## config.mk

```make
export PLATFORM = asap7
export DESIGN_NAME = washer_sequencer_flat
export DESIGN_NICKNAME = d
export VERILOG_FILES = /design/src/rtl/washer_pkg.sv /design/src/rtl/washer_sequencer_if.sv /design/src/rtl/washer_channel.sv /design/src/rtl/washer_sequencer.sv /design/src/flat_wrapper.sv
export SDC_FILE = /design/constraint.sdc
export NUM_CORES = 1
export LEC_CHECK = 0
export ABC_CLOCK_PERIOD_IN_PS = 600
export BUFFER_PORTS_ARGS = -buffer_cell BUFx2_ASAP7_75t_R
export CAP_MARGIN = 10
export CORE_ASPECT_RATIO = 2
export CORE_MARGIN = 3
export CORE_UTILIZATION = 66
export CORNER = TC
export DETAILED_ROUTE_END_ITERATION = 10
export PLACE_DENSITY = 0.83
export REMOVE_ABC_BUFFERS = 1
export SYNTH_ARGS = -nofsm -noshare
export SYNTH_HDL_FRONTEND = slang
export SYNTH_SLANG_ARGS = --single-unit
export TNS_END_PERCENT = 1
```

## constraint.sdc

```tcl
# times in ps, capacitances in fF
create_clock -name clk -period 600 [get_ports clk]
set_input_delay 60 -clock clk [delete_from_list [all_inputs] [get_ports clk]]
set_output_delay 60 -clock clk [all_outputs]
set_load 2 [all_outputs]
```

## src/rtl/washer_pkg.sv

```systemverilog
// rtl/washer_pkg.sv - phase encoding and configuration field codes for the washer sequencer
package washer_pkg;

  typedef enum logic [2:0] {
    PH_IDLE  = 3'd0,
    PH_WASH  = 3'd1,
    PH_RINSE = 3'd2,
    PH_SPIN  = 3'd3,
    PH_DONE  = 3'd4
  } phase_e;

  localparam logic [1:0] FLD_WASH  = 2'b00;
  localparam logic [1:0] FLD_RINSE = 2'b01;
  localparam logic [1:0] FLD_SPIN  = 2'b10;
  localparam logic [1:0] FLD_CLOTH = 2'b11;

endpackage

```

## src/rtl/washer_sequencer_if.sv

```systemverilog
// rtl/washer_sequencer_if.sv - config/control/status bundle; pause exists only with WASHER_PAUSE_EN
interface washer_sequencer_if #(
  parameter int NUM_CH = 2,
  parameter int W      = 5
);
  localparam int CHW = (NUM_CH > 1) ? $clog2(NUM_CH) : 1;

  logic                cfg_we;
  logic [CHW-1:0]      cfg_ch;
  logic [1:0]          cfg_field;
  logic [W-1:0]        cfg_data;
  logic [NUM_CH-1:0]   start;
  logic [NUM_CH-1:0]   abort;
`ifdef WASHER_PAUSE_EN
  logic [NUM_CH-1:0]   pause;
`endif
  logic [3*NUM_CH-1:0] phase;
  logic [W*NUM_CH-1:0] remaining;
  logic [NUM_CH-1:0]   busy;
  logic [NUM_CH-1:0]   done_pulse;
  logic                cfg_err;

  modport master (
`ifdef WASHER_PAUSE_EN
    output pause,
`endif
    output cfg_we, cfg_ch, cfg_field, cfg_data, start, abort,
    input  phase, remaining, busy, done_pulse, cfg_err
  );

  modport slave (
`ifdef WASHER_PAUSE_EN
    input  pause,
`endif
    input  cfg_we, cfg_ch, cfg_field, cfg_data, start, abort,
    output phase, remaining, busy, done_pulse, cfg_err
  );
endinterface

```

## src/rtl/washer_channel.sv

```systemverilog
// rtl/washer_channel.sv - one washing channel: shadow config, run snapshot, phase FSM and timer
module washer_channel
  import washer_pkg::*;
#(
  parameter int W = 5
) (
  input  logic         clk,
  input  logic         rst_n,
  input  logic         wr_en,
  input  logic [1:0]   wr_field,
  input  logic [W-1:0] wr_data,
  input  logic         start,
  input  logic         abort,
  input  logic         pause,
  output logic [2:0]   phase,
  output logic [W-1:0] remaining,
  output logic         busy,
  output logic         done_pulse
);
  logic [W-1:0] sh_wash, sh_rinse, sh_spin, sh_cloth;
  logic [W-1:0] wk_rinse, wk_spin;
  logic [W:0]   wash_sum;
  logic [W-1:0] wash_eff, start_len, adv_len;
  phase_e       state, start_ph, adv_ph;

  assign phase    = state;
  assign wash_sum = {1'b0, sh_wash} + {1'b0, sh_cloth};
  assign wash_eff = wash_sum[W] ? '1 : wash_sum[W-1:0];

  always_ff @(posedge clk or negedge rst_n) begin
    if (!rst_n) begin
      sh_wash  <= '0;
      sh_rinse <= '0;
      sh_spin  <= '0;
      sh_cloth <= '0;
    end else if (wr_en) begin
      case (wr_field)
        FLD_WASH:  sh_wash  <= wr_data;
        FLD_RINSE: sh_rinse <= wr_data;
        FLD_SPIN:  sh_spin  <= wr_data;
        default:   sh_cloth <= wr_data;
      endcase
    end
  end

  // Later checks win, so the earliest nonzero phase is the one selected.
  always_comb begin
    start_ph  = PH_DONE;
    start_len = '0;
    if (sh_spin != '0)  begin start_ph = PH_SPIN;  start_len = sh_spin;  end
    if (sh_rinse != '0) begin start_ph = PH_RINSE; start_len = sh_rinse; end
    if (wash_eff != '0) begin start_ph = PH_WASH;  start_len = wash_eff; end
    adv_ph  = PH_DONE;
    adv_len = '0;
    if ((state == PH_WASH || state == PH_RINSE) && wk_spin != '0) begin
      adv_ph  = PH_SPIN;
      adv_len = wk_spin;
    end
    if (state == PH_WASH && wk_rinse != '0) begin
      adv_ph  = PH_RINSE;
      adv_len = wk_rinse;
    end
  end

  always_ff @(posedge clk or negedge rst_n) begin
    if (!rst_n) begin
      state      <= PH_IDLE;
      remaining  <= '0;
      busy       <= 1'b0;
      done_pulse <= 1'b0;
      wk_rinse   <= '0;
      wk_spin    <= '0;
    end else begin
      done_pulse <= 1'b0;
      if (abort) begin
        state     <= PH_IDLE;
        remaining <= '0;
        busy      <= 1'b0;
      end else if (pause && state != PH_DONE) begin
        state <= state;
      end else begin
        case (state)
          PH_IDLE: if (start) begin
            wk_rinse   <= sh_rinse;
            wk_spin    <= sh_spin;
            state      <= start_ph;
            remaining  <= start_len;
            busy       <= (start_ph != PH_DONE);
            done_pulse <= (start_ph == PH_DONE);
          end
          PH_WASH, PH_RINSE, PH_SPIN: begin
            if (remaining <= W'(1)) begin
              state      <= adv_ph;
              remaining  <= adv_len;
              busy       <= (adv_ph != PH_DONE);
              done_pulse <= (adv_ph == PH_DONE);
            end else begin
              remaining <= remaining - W'(1);
            end
          end
          default: begin
            state     <= PH_IDLE;
            remaining <= '0;
            busy      <= 1'b0;
          end
        endcase
      end
    end
  end
endmodule

```

## src/rtl/washer_sequencer.sv

```systemverilog
// rtl/washer_sequencer.sv - multi-channel washer sequencer top; WASHER_PAUSE_EN adds per-channel pause
module washer_sequencer
  import washer_pkg::*;
#(
  parameter int NUM_CH    = 2,
  parameter int W         = 5,
  parameter int CLOTH_MAX = 3
) (
  input logic          clk,
  input logic          rst_n,
  washer_sequencer_if.slave bus
);
  logic wr_ok;

  assign wr_ok = bus.cfg_we && (int'(bus.cfg_ch) < NUM_CH) &&
                 !(bus.cfg_field == FLD_CLOTH && int'(bus.cfg_data) > CLOTH_MAX);

  always_ff @(posedge clk or negedge rst_n) begin
    if (!rst_n) bus.cfg_err <= 1'b0;
    else        bus.cfg_err <= bus.cfg_we && !wr_ok;
  end

  for (genvar i = 0; i < NUM_CH; i++) begin : g_ch
    logic ch_pause;
`ifdef WASHER_PAUSE_EN
    assign ch_pause = bus.pause[i];
`else
    assign ch_pause = 1'b0;
`endif
    washer_channel #(.W(W)) u_ch (
      .clk        (clk),
      .rst_n      (rst_n),
      .wr_en      (wr_ok && (int'(bus.cfg_ch) == i)),
      .wr_field   (bus.cfg_field),
      .wr_data    (bus.cfg_data),
      .start      (bus.start[i]),
      .abort      (bus.abort[i]),
      .pause      (ch_pause),
      .phase      (bus.phase[3*i +: 3]),
      .remaining  (bus.remaining[W*i +: W]),
      .busy       (bus.busy[i]),
      .done_pulse (bus.done_pulse[i])
    );
  end
endmodule
```

## src/flat_wrapper.sv

```systemverilog
// flat-port wrapper written by rule: the top's interface ports become plain ports
module washer_sequencer_flat import washer_pkg::*;
#(
  parameter int NUM_CH    = 2,
  parameter int W         = 5,
  parameter int CLOTH_MAX = 3
)
  (clk, rst_n, bus_cfg_we, bus_cfg_ch, bus_cfg_field, bus_cfg_data, bus_start, bus_abort, bus_phase, bus_remaining, bus_busy, bus_done_pulse, bus_cfg_err);
  washer_sequencer_if #(.NUM_CH(NUM_CH), .W(W)) bus_i ();
  input logic clk;
  input logic rst_n;
  input wire logic [$bits(bus_i.cfg_we)-1:0] bus_cfg_we;
  input wire logic [$bits(bus_i.cfg_ch)-1:0] bus_cfg_ch;
  input wire logic [$bits(bus_i.cfg_field)-1:0] bus_cfg_field;
  input wire logic [$bits(bus_i.cfg_data)-1:0] bus_cfg_data;
  input wire logic [$bits(bus_i.start)-1:0] bus_start;
  input wire logic [$bits(bus_i.abort)-1:0] bus_abort;
  output wire logic [$bits(bus_i.phase)-1:0] bus_phase;
  output wire logic [$bits(bus_i.remaining)-1:0] bus_remaining;
  output wire logic [$bits(bus_i.busy)-1:0] bus_busy;
  output wire logic [$bits(bus_i.done_pulse)-1:0] bus_done_pulse;
  output wire logic [$bits(bus_i.cfg_err)-1:0] bus_cfg_err;
  assign bus_i.cfg_we = bus_cfg_we;
  assign bus_i.cfg_ch = bus_cfg_ch;
  assign bus_i.cfg_field = bus_cfg_field;
  assign bus_i.cfg_data = bus_cfg_data;
  assign bus_i.start = bus_start;
  assign bus_i.abort = bus_abort;
  assign bus_phase = bus_i.phase;
  assign bus_remaining = bus_i.remaining;
  assign bus_busy = bus_i.busy;
  assign bus_done_pulse = bus_i.done_pulse;
  assign bus_cfg_err = bus_i.cfg_err;
  washer_sequencer #(.NUM_CH(NUM_CH), .W(W), .CLOTH_MAX(CLOTH_MAX)) u_core (.clk(clk), .rst_n(rst_n), .bus(bus_i));
endmodule
```

==> reports/results.txt, run 1 <==
The run finished with clean final reports. The critical hold path startpoint is bus_abort[1]. In this run the worst hold path is classified as in -> reg.

OpenSTA, run right after detailed placement, puts the worst setup slack at 210.6 ps. In the final design database the tool counted 656 nets. The total number of clock tree sinks came out at 81.

The floorplan die area came out at 286.6 sq um. The number of warnings reported in the yosys synthesis log is 1, and the sequential-to-total area share from yosys stat is 0.4066. The placeable core region came out at 111.5 sq um.

The sum of M4 wire segment lengths after detailed routing is 129 um. The tools report the depth of the CTS H-tree as 3. The number of DRC violations after detailed routing is 0. The run gives 439 um as the wire length on M2. Among all flip-flop cells after synthesis, the most frequent one is DFFASRHQNx1_ASAP7_75t_R. The clock slew seen by the registers of the worst setup and hold paths was 27 ps; the power spent charging and discharging nets was 325.1 uW. For this run, the detailed router's first-pass iteration total came to 4. For the count of different cell masters after synthesis, the log shows 43. The share of power burned in combinational logic was 0.500; the number of top-level pins was 36.

By area, the combinational part of the netlist is dominated by simple AND/OR/NAND/NOR gates. In this run the clock root is driven by a BUFx4_ASAP7_75t_R. Die height: 21.13 um. The ratio of final minimum period to clock period is 0.6630, and the areal power density over the cells is 9228 nW/um^2. The critical path goes through OR2x2, FAx1, XOR2x1, XNOR2x2, AND3x2, AND4x1, OR3x2, AND5x1, OA21x2.

The delay contributed by the slowest stage of the critical path is 81 ps, and the number of port buffers is 35. Number of routed nets with antenna violations: 0. In the synthesized netlist, the number of instances is 540. The initial detailed-routing violation count was 143; the relative contribution of sequential cells to total power was 0.366. The die is 13.56 um wide.

The share of synthesized cell area in and, or, nand and nor gates is 0.2415, and the share of synthesized flip-flops with an asynchronous set or reset is 1.000. Yosys instantiated no cell more often than DFFASRHQNx1_ASAP7_75t_R. 0 antenna diodes ended up in the layout. Dividing the detail-routed wire length by the instance count gives 2.194 um. The worst slew margin relative to its limit was 0.1551. Layout overhead on the synthesized area: 11.97%. Buffers inserted during clock tree synthesis total 9. The first global-routing pass estimated 2591 um of wire. The largest net degree at the start of global routing is 58, and the critical path data required time is 650 ps. The clock arrives with 4.863 ps of skew. The synthesized-area fraction occupied by ao, oa, aoi and oai cells came out at 0.2405. The largest total area in the synthesized netlist belongs to DFFASRHQNx1_ASAP7_75t_R.

The run gives 0 as the final hold violation count. STA classifies the critical path startpoint as a flip-flop. STA classifies the critical path endpoint as a flip-flop.

Setup repair after global routing left no endpoint under its margin. The tools report the worst hold endpoint as u_core.g_ch[1].u_ch.done_pulse. The worst register-to-register path begins at u_core.g_ch[0].u_ch.sh_wash[0]. Along the worst path, the maximum fanout reaches 5.

The synthesized design contains 81 register bits. The run gives 202 ps as the setup slack of the worst register-to-register path. The worst register-to-register path has a depth of 9. The internal portion of the total power is 455.2 uW. The number of pins with negative max-slew slack in the final report is 0. Derived from the worst setup path, the maximum achievable clock frequency is 2514 MHz.

Across the VDD grid, the largest voltage drop is 2.036 mV. The critical path is of the reg -> reg type. The final RePlAce weighted congestion is 0.6017, and the final critical-path setup slack is 202.2 ps. The clock period could shrink to 397.8 ps. The ratio of cells with drive above 1 in the final layout works out to 0.2671. Setup total negative slack on the finished layout was measured at 0 ps. Detailed placement ended at an HPWL of 1319 um. Slew at the pin with the worst max-slew slack: 270.4 ps. The floorplan has 55 rows. For the standby leakage power, the log shows 0.05397 uW. The run gives 0.133 as the portion of total power attributed to the clock network. STA puts the critical path data arrival time at 447 ps.

At the later pin of the worst-skew pair, clock insertion delay measures 66 ps. Critical register-to-register path endpoint: u_core.g_ch[0].u_ch.done_pulse. The fraction of the mapped netlist area in adder cells was 0.01236. Ranked by instance count, the synthesized netlist is headed by 81 x DFFASRHQNx1_ASAP7_75t_R, 46 x INVx1_ASAP7_75t_R, 40 x NOR2x1_ASAP7_75t_R. The number of global-route vias before repair is 5,083, and the post-CTS setup buffer count is 0. The count of vias placed by the detailed router was 5,468. Buffers inserted to repair hold after CTS numbered 0. For this block, the routed nets add up to 1654 um of wire. Setup violations remaining at the end of the flow were counted as 0. Ranked by total cell area, the synthesized netlist is headed by DFFASRHQNx1_ASAP7_75t_R 41%, OA21x2_ASAP7_75t_R 5.3%, NOR2x1_ASAP7_75t_R 4.6%. The post-synthesis average cell area is 0.1399 sq um, and the area of the mapped netlist is 75.52 sq um. Detailed routing placed a total of 989 um of wire on M3. Counting along the longest clock path gives a buffer depth of 2. The switching fraction of total power was 0.4166; the count of instances resized after the clock tree is built was 0. The xor/xnor cell area share of the yosys netlist came out at 0.04073. For the overall global routing resource usage, the log shows 0.06941.

The effective utilization at floorplan is 0.6776, and the max-cap violation count is 0. Along the worst hold path, the cell count comes to 2. TritonCTS built the clock tree. On the critical path, the stage with the largest delay is an instance of DFFASRHQNx1_ASAP7_75t_R.

The portion of synthesized cell area occupied by the leading cell type was 0.4066; the global route total overflow was 0. Per-cell via count in the routed design: 7.252.
-- per-layer routing --
layer | GRT usage | part of all wire | vias up
M1 | - | - | 2015
M2 | 0.1140 | 0.27 | 2998
M3 | 0.1705 | 0.60 | 377
M4 | 0.01748 | 0.078 | 78
M5 | 0.02800 | 0.057 | 0
M6 | 0 | 0 | 0
M7 | 0 | 0 | -
-- sequential cells by signal (all words and copies together), names as in the netlist, 2 cells and up --
signal / flops
u_core.g_ch.u_ch.remaining: 10
u_core.g_ch.u_ch.sh_cloth: 10
u_core.g_ch.u_ch.sh_rinse: 10
u_core.g_ch.u_ch.sh_spin: 10
u_core.g_ch.u_ch.sh_wash: 10
u_core.g_ch.u_ch.wk_rinse: 10
u_core.g_ch.u_ch.wk_spin: 10
u_core.g_ch.u_ch.phase: 6
u_core.g_ch.u_ch.busy: 2
u_core.g_ch.u_ch.done_pulse: 2
-- worst max path at each step --
stage | start | to | slack (ps) | cells past startpoint
6_report | u_core.g_ch[0].u_ch.sh_wash[0] | u_core.g_ch[0].u_ch.done_pulse | 202 | 9
5_1_grt | u_core.g_ch[0].u_ch.sh_wash[0] | u_core.g_ch[0].u_ch.done_pulse | 191 | 9
4_1_cts | u_core.g_ch[0].u_ch.sh_wash[0] | u_core.g_ch[0].u_ch.done_pulse | 204 | 9
3_3_place_gp | u_core.g_ch[0].u_ch.sh_cloth[0] | u_core.g_ch[0].u_ch.done_pulse | 220 | 9
3_5_place_dp | u_core.g_ch[0].u_ch.sh_wash[0] | u_core.g_ch[0].u_ch.done_pulse | 211 | 9
2_1_floorplan | u_core.g_ch[0].u_ch.sh_cloth[0] | u_core.g_ch[0].u_ch.done_pulse | 229 | 9
-- cell families (layout without fill, tap and decap cells) --
logic type | count (synthesis) | in the layout
simple gates | 196 | 196
compound gates | 162 | 162
flops | 81 | 81
buf+inv | 75 | 99
xor+xnor | 19 | 19
fa+ha+maj | 6 | 6
other cells | 1 | 81
-- metrics by stage --
stage / total power (uW) / hold slack, ps / cells / instance area (sq um) / utilization
floorplan: 602.8 / 38.84 / 592 / 76.73 / -
global placement: 669.8 / 56.81 / 738 / 82.58 / 0.7409
detailed placement: 675.6 / 57.79 / 738 / 82.58 / 0.7409
CTS: 777.4 / 7.511 / 754 / 84.56 / 0.7587
global route: 804.1 / 5.914 / 754 / 84.56 / 0.7587
finish: 780.3 / 8.762 / 754 / 84.56 / 0.7587
-- power by group through the flow --
stage | clock network [uW] | registers [uW] | logic [uW]
6_report | 104 | 286 | 390
5_1_grt | 109 | 290 | 405
4_1_cts | 105 | 285 | 387
3_5_place_dp | 0 | 290 | 386
3_3_place_gp | 0 | 288 | 382
2_1_floorplan | 0 | 276 | 327
-- critical path, delay by kind of cell, from the launching register on --
family                   cells  cell delay (ps)
AND/OR/NAND/NOR              5              178
adder cells (fa/ha/maj)      1               35
AO/OA/AOI/OAI                1               24
XOR/XNOR                     2               61
flip-flops                   1               81
-- placed cells by master (no fill, tap or decap), drive strengths merged, types with 4 or more instances in the layout --
cell / Yosys / routed
INV: 47 / 50
AND4: 17 / 17
AND5: 9 / 9
OA211: 12 / 12
AO221: 5 / 5
TIEHI: 1 / 81
MAJ: 4 / 4
AO22: 9 / 9
AO21: 40 / 40
OAI21: 17 / 17
AND2: 27 / 27
XOR2: 5 / 5
OR4: 9 / 9
NAND2: 30 / 30
NOR3: 5 / 5
AOI211: 4 / 4
OR3: 26 / 26
OR2: 8 / 8
AOI21: 23 / 23
OA22: 5 / 5
OA21: 39 / 39
DFFASRHQN: 81 / 81
XNOR2: 14 / 14
NOR2: 40 / 40
AND3: 23 / 23
BUF: 28 / 48
-- area by class of cell --
| cell class | count | area, sq um |
|---|---|---|
| clock inverters | 4 | 0.6124 |
| flip-flops and latches | 81 | 30.71 |
| clock buffers | 12 | 1.371 |
| repair buffers | 36 | 2.639 |
| multi-input cells | 383 | 40.42 |
| well taps | 110 | 3.208 |
| fillers | 584 | 26.90 |
| tie cells | 81 | 3.543 |
| inverters | 47 | 2.070 |
No activity file was read; power rests on OpenSTA's default activity.
==> run 2, diff against run 1 <==
--- a/config.mk
+++ b/config.mk
@@ -5,15 +5,15 @@
 export SDC_FILE = /design/constraint.sdc
 export NUM_CORES = 1
 export LEC_CHECK = 0
-export ABC_CLOCK_PERIOD_IN_PS = 600
+export ABC_CLOCK_PERIOD_IN_PS = 330
 export BUFFER_PORTS_ARGS = -buffer_cell BUFx2_ASAP7_75t_R
 export CAP_MARGIN = 10
 export CORE_ASPECT_RATIO = 2
 export CORE_MARGIN = 3
-export CORE_UTILIZATION = 66
+export CORE_UTILIZATION = 55
 export CORNER = TC
 export DETAILED_ROUTE_END_ITERATION = 10
-export PLACE_DENSITY = 0.83
+export PLACE_DENSITY = 0.74
 export REMOVE_ABC_BUFFERS = 1
 export SYNTH_ARGS = -nofsm -noshare
 export SYNTH_HDL_FRONTEND = slang
==> constraint.sdc (replaced) <==
# times in ps, capacitances in fF
create_clock -name clk -period 330 [get_ports clk]
set_input_delay 33 -clock clk [delete_from_list [all_inputs] [get_ports clk]]
set_output_delay 33 -clock clk [all_outputs]
set_load 2 [all_outputs]
==> run 2 against run 1 <==
Net effect:
- the run now ends with setup timing unresolved
- clock power up 100%
- sequential share of layout area decreased by 2.6 points
- global-route usage is 0.31 points lower
- clock skew down 0.30 ps
- total power rose by 97%
- worst setup slack lost 230 ps
- fmax is 12% higher
- flip-flop and latch count stayed put
- critical path depth grew 1
- largest cell class unchanged
- highest routed layer unchanged
==> reports/results.txt, run 2 (synthesis gave the netlist of run 1 again) <==
The flow ran to the end, but the final reports show violations. The final reports fail on setup timing. The die is 14.29 um wide.

The logs give 0.322 for the relative contribution of sequential cells to total power and 81 for the total number of clock tree sinks. CTS placed an instance of BUFx4_ASAP7_75t_R at the clock tree root. The maximum fanout encountered on the critical timing path is 4, and the first-pass GRT wire length is 2790 um. The final critical-path setup slack is -23.80 ps. At the end of the flow, the number of nets in the layout was 718. The worst slew margin relative to its limit was 0.4846; the ratio of cells with drive above 1 in the final layout was 0.3414. For the clock skew after layout, the log shows 4.568 ps. No sink is reached through more buffers than the 2 on the longest clock path. The critical path crosses 10 cells after its start point. Final hold violation count: 0. The peak supply drop is 4.348 mV, and the delay contributed by the slowest stage of the critical path is 64 ps.

Among the stages of the critical path, the cell type that occurs most often is AND4x1_ASAP7_75t_R. The internal power of the cells totals 917.4 uW. The share of power burned in combinational logic came out at 0.541. The number of cells traversed by the worst hold path came out at 2.

Dividing the detail-routed via count by the number of cells gives 6.950. In the layout the commonest cells are 81 x DFFASRHQNx1_ASAP7_75t_R, 81 x TIEHIx1_ASAP7_75t_R, 48 x BUFx2_ASAP7_75t_R, 48 x BUFx3_ASAP7_75t_R, 45 x INVx1_ASAP7_75t_R. The tools report the critical hold path startpoint as bus_cfg_data[4]. Data on the critical path is required at its endpoint by 376 ps. Dividing total power by cell area gives a power density of 16,860 nW/um^2.

After the first detailed-routing iteration, the DRC count stood at 136. The slowest stage of the critical path belongs to the cell DFFASRHQNx1_ASAP7_75t_R. Setup repair after global routing could not meet its margin everywhere. Detailed placement finished with a half-perimeter wire length of 1438 um. Setup violations remaining at the end of the flow were counted as 19. The critical path is of the reg -> reg type. Buffers inserted during clock tree synthesis total 9.

The ratio of final minimum period to clock period was 1.072. The number of port buffers is 35, and the standby leakage power is 0.06235 uW. The count of cells in the finished layout, fillers not included, comes to 826.

The tools report the sort of element at the end of the critical path as a flip-flop. Summing all placed instances gives a cell area of 87.01 sq um. 0 antenna diodes ended up in the layout. The detail route stage leaves a number of antenna-violating nets equal to 0. The congestion estimate from routability-driven global placement came to 0.5626. In this design, the largest share of critical-path delay is due to simple AND/OR/NAND/NOR gates. The startpoint identified for the worst register-to-register timing path is u_core.g_ch[0].u_ch.sh_wash[0]. Startpoint type of the worst setup path: a flip-flop. Traced cell by cell, the critical path runs through OR2x2, FAx1, XOR2x2, XNOR2x2, AND3x4, AND4x1, OR3x2, BUFx3, AND4x1, OAI22x1. The portion of total power attributed to the clock network is 0.138, and the layout overhead on the synthesized area is 20.54%.

The switching fraction of total power was 0.4022. For the total chip power, the log shows 1535 uW. The floorplan step defined a die boundary enclosing 322.5 sq um.

The number of fill cells in the layout came out at 736. The logs give 0.5643 for the effective utilization at floorplan and 91.04 sq um for the finished layout cell area. After clock tree synthesis, the clock-pin slew on the worst setup and hold paths is 26 ps. The number of cells on the worst reg-to-reg path is 10. Number of pins with negative max-slew slack in the final report: 0. Data on the critical path arrives at its endpoint at 400 ps.

After floorplanning, the core was sized to cover 133.8 sq um. The minimum clock period after layout was 353.8 ps. The logs give 5,741 for the count of vias placed by the detailed router and 2826 MHz for the maximum clock frequency. From bottom edge to top edge, the die measures 22.57 um. Entering global routing, the biggest net connects 71 pins. The max-cap violation count was 0. In this run the number of H-tree levels came out at 3. Slew at the pin with the worst max-slew slack: 164.9 ps. The overall global routing resource usage is 0.06631, and the total wire length after detailed routing is 1786 um.

The critical path starts at u_core.g_ch[0].u_ch.sh_wash[0]. In this run the power spent charging and discharging nets is 617.3 uW. The run gives 0 as the number of DRC violations after detailed routing.

The global route total overflow was 0. The later pin in the worst-skew pair is clocked with a latency of 65 ps. Final hold analysis gives a worst-case slack of 4.029 ps. In this run the count of I/O pins placed on the die edge is 36.

The run gives 794 as the number of cells in the design after placement. Combined buffer and inverter count along the critical path: 1. In this run the core area contains 60 standard-cell rows. Before antenna repair, the detailed router went through 4 iterations. Number of global-route vias before repair: 5,431. TritonCTS built the clock tree. After detailed routing, the average wire length per cell comes to 2.162 um. The tightest min-delay check is of the in -> reg type.
run 2: changes by cell type in the layout (fill, tap and decap cells not counted), sizes merged:
cell	change
INV	-1
BUF	+63
run 2: per-layer routing:
metal	routed length, um	up-vias	part of all wire	track usage
M6	0	0	0	0
M7	0	-	0	0
M3	1107	291	0.62	0.1736
M4	109	57	0.061	0.01393
M5	81	0	0.045	0.02398
M1	-	2139	-	-
M2	487	3254	0.27	0.1032
run 2: final timing paths:
| check | endpoint | slack (ps) |
|---|---|---|
| worst min-delay path | u_core.g_ch[1].u_ch.sh_rinse[4] | 4 |
| min in group asynchronous | u_core.g_ch[0].u_ch.sh_cloth[4] | 14 |
| worst min register to register | u_core.g_ch[0].u_ch.busy | 56 |
| worst max register to register | u_core.g_ch[0].u_ch.busy | -24 |
| max in group asynchronous | u_core.g_ch[1].u_ch.busy | 258 |
| worst max-delay path | u_core.g_ch[0].u_ch.busy | -24 |
run 2: layout make-up:
type	count	area, sq um	share of cell area
clock buffers	13	1.706	0.01874
clock inverters	3	0.5249	0.005766
inverters	47	2.085	0.02290
multi-input cells	383	40.98	0.4502
flip-flops and latches	81	30.71	0.3373
well taps	120	3.499	0.03844
tie cells	81	3.543	0.03892
repair buffers	98	7.990	0.08776
run 2: repair_timing:
item | CTS | global route
hold buffers | 12 | 1
pin swaps | 21 | 7
hold endpoints to repair | 28 | 1
setup buffers | 2 | 1
endpoints found under the setup margin | 16 | 20
gates resized for setup | 8 | 1
run 2: metrics by stage:
stage	utilization	setup TNS, ps	worst slack [ps]
after floorplan	-	-317.0	-40.59
after global placement	0.6501	-182.0	-25.09
after detailed placement	0.6501	-231.8	-28.72
after CTS	0.6789	-206.5	-22.32
after global routing	0.6802	-425.4	-34.07
final	0.6802	-238.1	-23.80
run 2: power groups by stage:
stage / sequential, uW / combinational [uW] / clock (uW)
finish: 494 / 830 / 211
global placement: 499 / 797 / 0
global route: 500 / 862 / 220
detailed placement: 501 / 807 / 0
floorplan: 501 / 595 / 0
CTS: 493 / 822 / 211
run 2: worst reg2reg max path: cells and delay by family (launching register included):
kind                       cells  stage delay (ps)
DFF                            1               64
AOI/OAI and AO/OA              1               15
and+or+nand+nor                5              137
xor gates and xnor gates       2               67
buffers and inverters          1               25
adders and majority gates      1               29
==> run 3, diff against run 2 <==
--- a/config.mk
+++ b/config.mk
@@ -5,6 +5,7 @@
 export SDC_FILE = /design/constraint.sdc
 export NUM_CORES = 1
 export LEC_CHECK = 0
+export ABC_AREA = 1
 export ABC_CLOCK_PERIOD_IN_PS = 330
 export BUFFER_PORTS_ARGS = -buffer_cell BUFx2_ASAP7_75t_R
 export CAP_MARGIN = 10
==> run 3 against run 2 <==
Net effect:
- the flow now finishes without violations
- largest power group unchanged
- non-clock buffer count down 29
- flip-flop and latch count did not move
- largest cell class unchanged
- register-to-register slack better by 33 ps
- area after synthesis grew 0.35%
- clock skew shrank 0.094 ps
- synthesized cell count rose by 5.4%
==> reports/results.txt, run 3 <==
The run finished with clean final reports. Among all stages on the critical path, the largest delay is contributed by FAx1_ASAP7_75t_R. For this design the top-level I/O count stands at 36. The clock skew after layout came out at 4.474 ps.

Count of different cell masters after synthesis: 40. The floorplan has 60 rows. The total number of clock tree sinks is 81. CTS placed an instance of BUFx4_ASAP7_75t_R at the clock tree root. The effective utilization at floorplan was 0.5662. Along the worst path, the maximum fanout reaches 4. The logs give 366 ps for the worst path arrival time and 716 for the number of nets in the finished design. Number of global-route vias before repair: 4,701. The dominant register cell in the synthesized netlist was DFFASRHQNx1_ASAP7_75t_R. The tools report the number of setup violations in the final report as 0. After synthesis the netlist holds a flip-flop and latch count of 81. The filler cells instantiated in the layout total 748. The logs give 5.342 ps for the worst hold-check slack and 375 ps for the critical path data required time. The peak supply drop is 5.243 mV. Counting instances in the post-synthesis netlist gives the leading cell types as 86 x NOR2x1_ASAP7_75t_R, 81 x DFFASRHQNx1_ASAP7_75t_R, 67 x INVx1_ASAP7_75t_R. Sorting the synthesized cells by area gives the leading types as DFFASRHQNx1_ASAP7_75t_R 41%, NOR2x1_ASAP7_75t_R 9.9%, AO21x1_ASAP7_75t_R 7.2%. CTS buffer count: 9.

After detailed routing, the M3 layer carries 779 um of wire. The count of vias placed by the detailed router was 4,932; the detailed placement HPWL was 1109 um. Subtracting the final worst setup slack from the clock period gives 320.8 ps.

The run gives 94 as the initial detailed-routing violation count. Kind of cell adding the most delay to the critical path: adder cells. Walking the worst path, the cells encountered are NOR2x1, INVx1, FAx1, NOR3x1, BUFx3, NAND3x2, OAI21x1, AOI21x1, OAI21x1. The critical path contains buffers and inverters numbering 2 combined. Before antenna repair, the detailed router went through 4 iterations. For the largest net degree at the start of global routing, the log shows 82.

The tools report the area of the mapped netlist as 75.79 sq um. The per-cell via count in the routed design came out at 5.985. The total overflow left after global routing is 0. In the layout the commonest cells are 85 x NOR2x1_ASAP7_75t_R, 81 x DFFASRHQNx1_ASAP7_75t_R, 81 x TIEHIx1_ASAP7_75t_R.

The worst slew margin relative to its limit is 0.3764. In this run the tool buffered the top-level ports with 35 buffer cells. Routability-driven placement finished with a final weighted congestion of 0.5780. TritonCTS built the clock tree. The routed design has 1367 um of wire. Setup slack closes at 9.242 ps. Number of warnings reported in the yosys synthesis log: 1.

The class of the most critical hold timing path is in -> reg. Summing internal, switching and leakage power gives 1600 uW. After synthesis, the mean cell area works out to 0.1332 sq um. The sequential-to-total area share from yosys stat was 0.4052; the number of pins with negative max-slew slack in the final report was 0. The biggest area contributor in the post-synthesis netlist is DFFASRHQNx1_ASAP7_75t_R. The synthesized instance count came out at 569.

Counting along the longest clock path gives a buffer depth of 2. The first global-routing pass estimated 2211 um of wire. Final hold violation count: 0. The detailed router put a total of 478 um of wire on M2.

Among the stages of the critical path, the cell type that occurs most often is OAI21x1_ASAP7_75t_R. For this run, design rule violations remaining after detail routing come to 0. The tools report the max-cap violation count as 0. The critical path is of the reg -> reg type. The die height came out at 22.60 um. Summed over all nets, wire length on M4 after detailed routing comes to 83 um. In this run the static leakage power is 0.05619 uW.

The later pin in the worst-skew pair is clocked with a latency of 64 ps. The die covers 323.2 sq um. Leading cell type in the layout, fill and taps excluded: NOR2x1_ASAP7_75t_R. Prior to clock tree synthesis, the placed netlist has a worst setup slack of -2.359 ps. The share of synthesized flip-flops with an asynchronous set or reset works out to 1.000. The worst setup path is captured at a flip-flop. The cell area reported after detailed placement is 84.45 sq um. The worst setup path is launched from a flip-flop. The run gives 0 as the number of routed nets with antenna violations. The portion of synthesized cell area occupied by the leading cell type came out at 0.4052. Setup repair after global routing could not meet its margin everywhere. The ratio of final minimum period to clock period was 0.9720; the layout overhead on the synthesized area was 16.14%. The clock slew seen by the registers of the worst setup and hold paths was 25 ps; the delay contributed by the slowest stage of the critical path was 78 ps. Depth of the CTS H-tree: 3. Measured along the x axis, the die boundary spans 14.30 um. The slew at the pin with the worst max-slew slack came out at 199.5 ps. The most common cell in the synthesized netlist is NOR2x1_ASAP7_75t_R.

The placeable core region was 133.8 sq um. After detailed routing, the average wire length per cell comes to 1.659 um. In this run the power density over the cells is 18,180 nW/um^2. The antenna diode count was 0; the finished layout cell area was 88.02 sq um. The ratio of cells with drive above 1 in the final layout is 0.2415. The tools report the overall global routing resource usage as 0.05132. Static timing analysis puts the maximum clock frequency at 3118 MHz.
[run 3: changes by cell type after synthesis, moves of 18 or more]
| cell | delta |
|---|---|
| OR3x1_ASAP7_75t_R | -20 |
| INVx1_ASAP7_75t_R | +21 |
| AO21x1_ASAP7_75t_R | +23 |
| OAI21x1_ASAP7_75t_R | +20 |
| NOR2x1_ASAP7_75t_R | +46 |
| AND2x2_ASAP7_75t_R | -18 |
[run 3: power by group]
| group | total [uW] | leakage (uW) | internal [uW] | switching (uW) |
|---|---|---|---|---|
| Sequential | 486 | 0.0136 | 385 | 101 |
| Clock | 210 | 0.00272 | 112 | 98.2 |
| Combinational | 904 | 0.0398 | 403 | 501 |
| Total | 1600 | 0.0562 | 900 | 699 |
[run 3: kinds of logic (layout without fill, tap and decap cells)]
group | Yosys count | count (layout) | synth area share
flops | 81 | 81 | 0.4052
compound gates | 169 | 169 | 0.2318
other cells | 1 | 81 | 0.0005771
simple gates | 195 | 195 | 0.2459
buf+inv | 107 | 162 | 0.08157
xor+xnor | 13 | 13 | 0.02790
fa+ha+maj | 3 | 3 | 0.007118
[run 3: path summary, 6_finish.rpt]
| kind | from | to | slack, ps | depth (start not counted) |
|---|---|---|---|---|
| max in group asynchronous | rst_n | u_core.g_ch[1].u_ch.sh_spin[4] | 247 | 4 |
| min in group asynchronous | rst_n | u_core.g_ch[0].u_ch.remaining[2] | 9 | 4 |
| worst max-delay path | u_core.g_ch[0].u_ch.sh_wash[0] | u_core.g_ch[0].u_ch.remaining[1] | 9 | 9 |
| worst min register to register | u_core.g_ch[0].u_ch.sh_cloth[4] | u_core.g_ch[0].u_ch.sh_cloth[4] | 67 | 1 |
| worst max register to register | u_core.g_ch[0].u_ch.sh_wash[0] | u_core.g_ch[0].u_ch.remaining[1] | 9 | 9 |
| worst min-delay path | bus_abort[0] | u_core.g_ch[0].u_ch.phase[1] | 5 | 3 |
[run 3: layout make-up]
class / instances / area, sq um / area share
well taps: 120 / 3.499 / 0.03975
clock buffers: 14 / 1.910 / 0.02170
inverters: 77 / 3.572 / 0.04058
multi-input cells: 380 / 39.10 / 0.4443
flip-flops and latches: 81 / 30.71 / 0.3488
repair buffers: 69 / 5.526 / 0.06278
tie cells: 81 / 3.543 / 0.04025
clock inverters: 2 / 0.1604 / 0.001822
[run 3: per-stage QoR]
step                  util  instances  TNS [ps]
finish              0.6576        824         0
global placement    0.6309        793         0
CTS                 0.6509        816         0
global route        0.6576        824    -49.05
floorplan                -        619    -10.70
detailed placement  0.6309        793    -4.226
[run 3: repair_timing]
item | 4_1_cts | 5_1_grt
endpoints found under the setup margin | 4 | 9
gates resized for setup | 0 | 3
setup buffers | 2 | 5
hold buffers | 5 | 3
pin swaps | 4 | 13
endpoints found under the hold margin | 35 | 7
[run 3: per-layer routing]
metal,part of all wire,GRT usage
M3,0.57,0.1204
M6,0,0
M5,0.018,0.01370
M4,0.061,0.01508
M2,0.35,0.09661
M7,0,0
[run 3: worst register-to-register path, stage by stage, from the launching register on]
cell and delay, ps:
DFFASRHQNx1_ASAP7_75t_R 65, NOR2x1_ASAP7_75t_R 19, INVx1_ASAP7_75t_R 17, FAx1_ASAP7_75t_R 78, NOR3x1_ASAP7_75t_R 36, BUFx3_ASAP7_75t_R 28, NAND3x2_ASAP7_75t_R 15, OAI21x1_ASAP7_75t_R 19
AOI21x1_ASAP7_75t_R 13, OAI21x1_ASAP7_75t_R 13
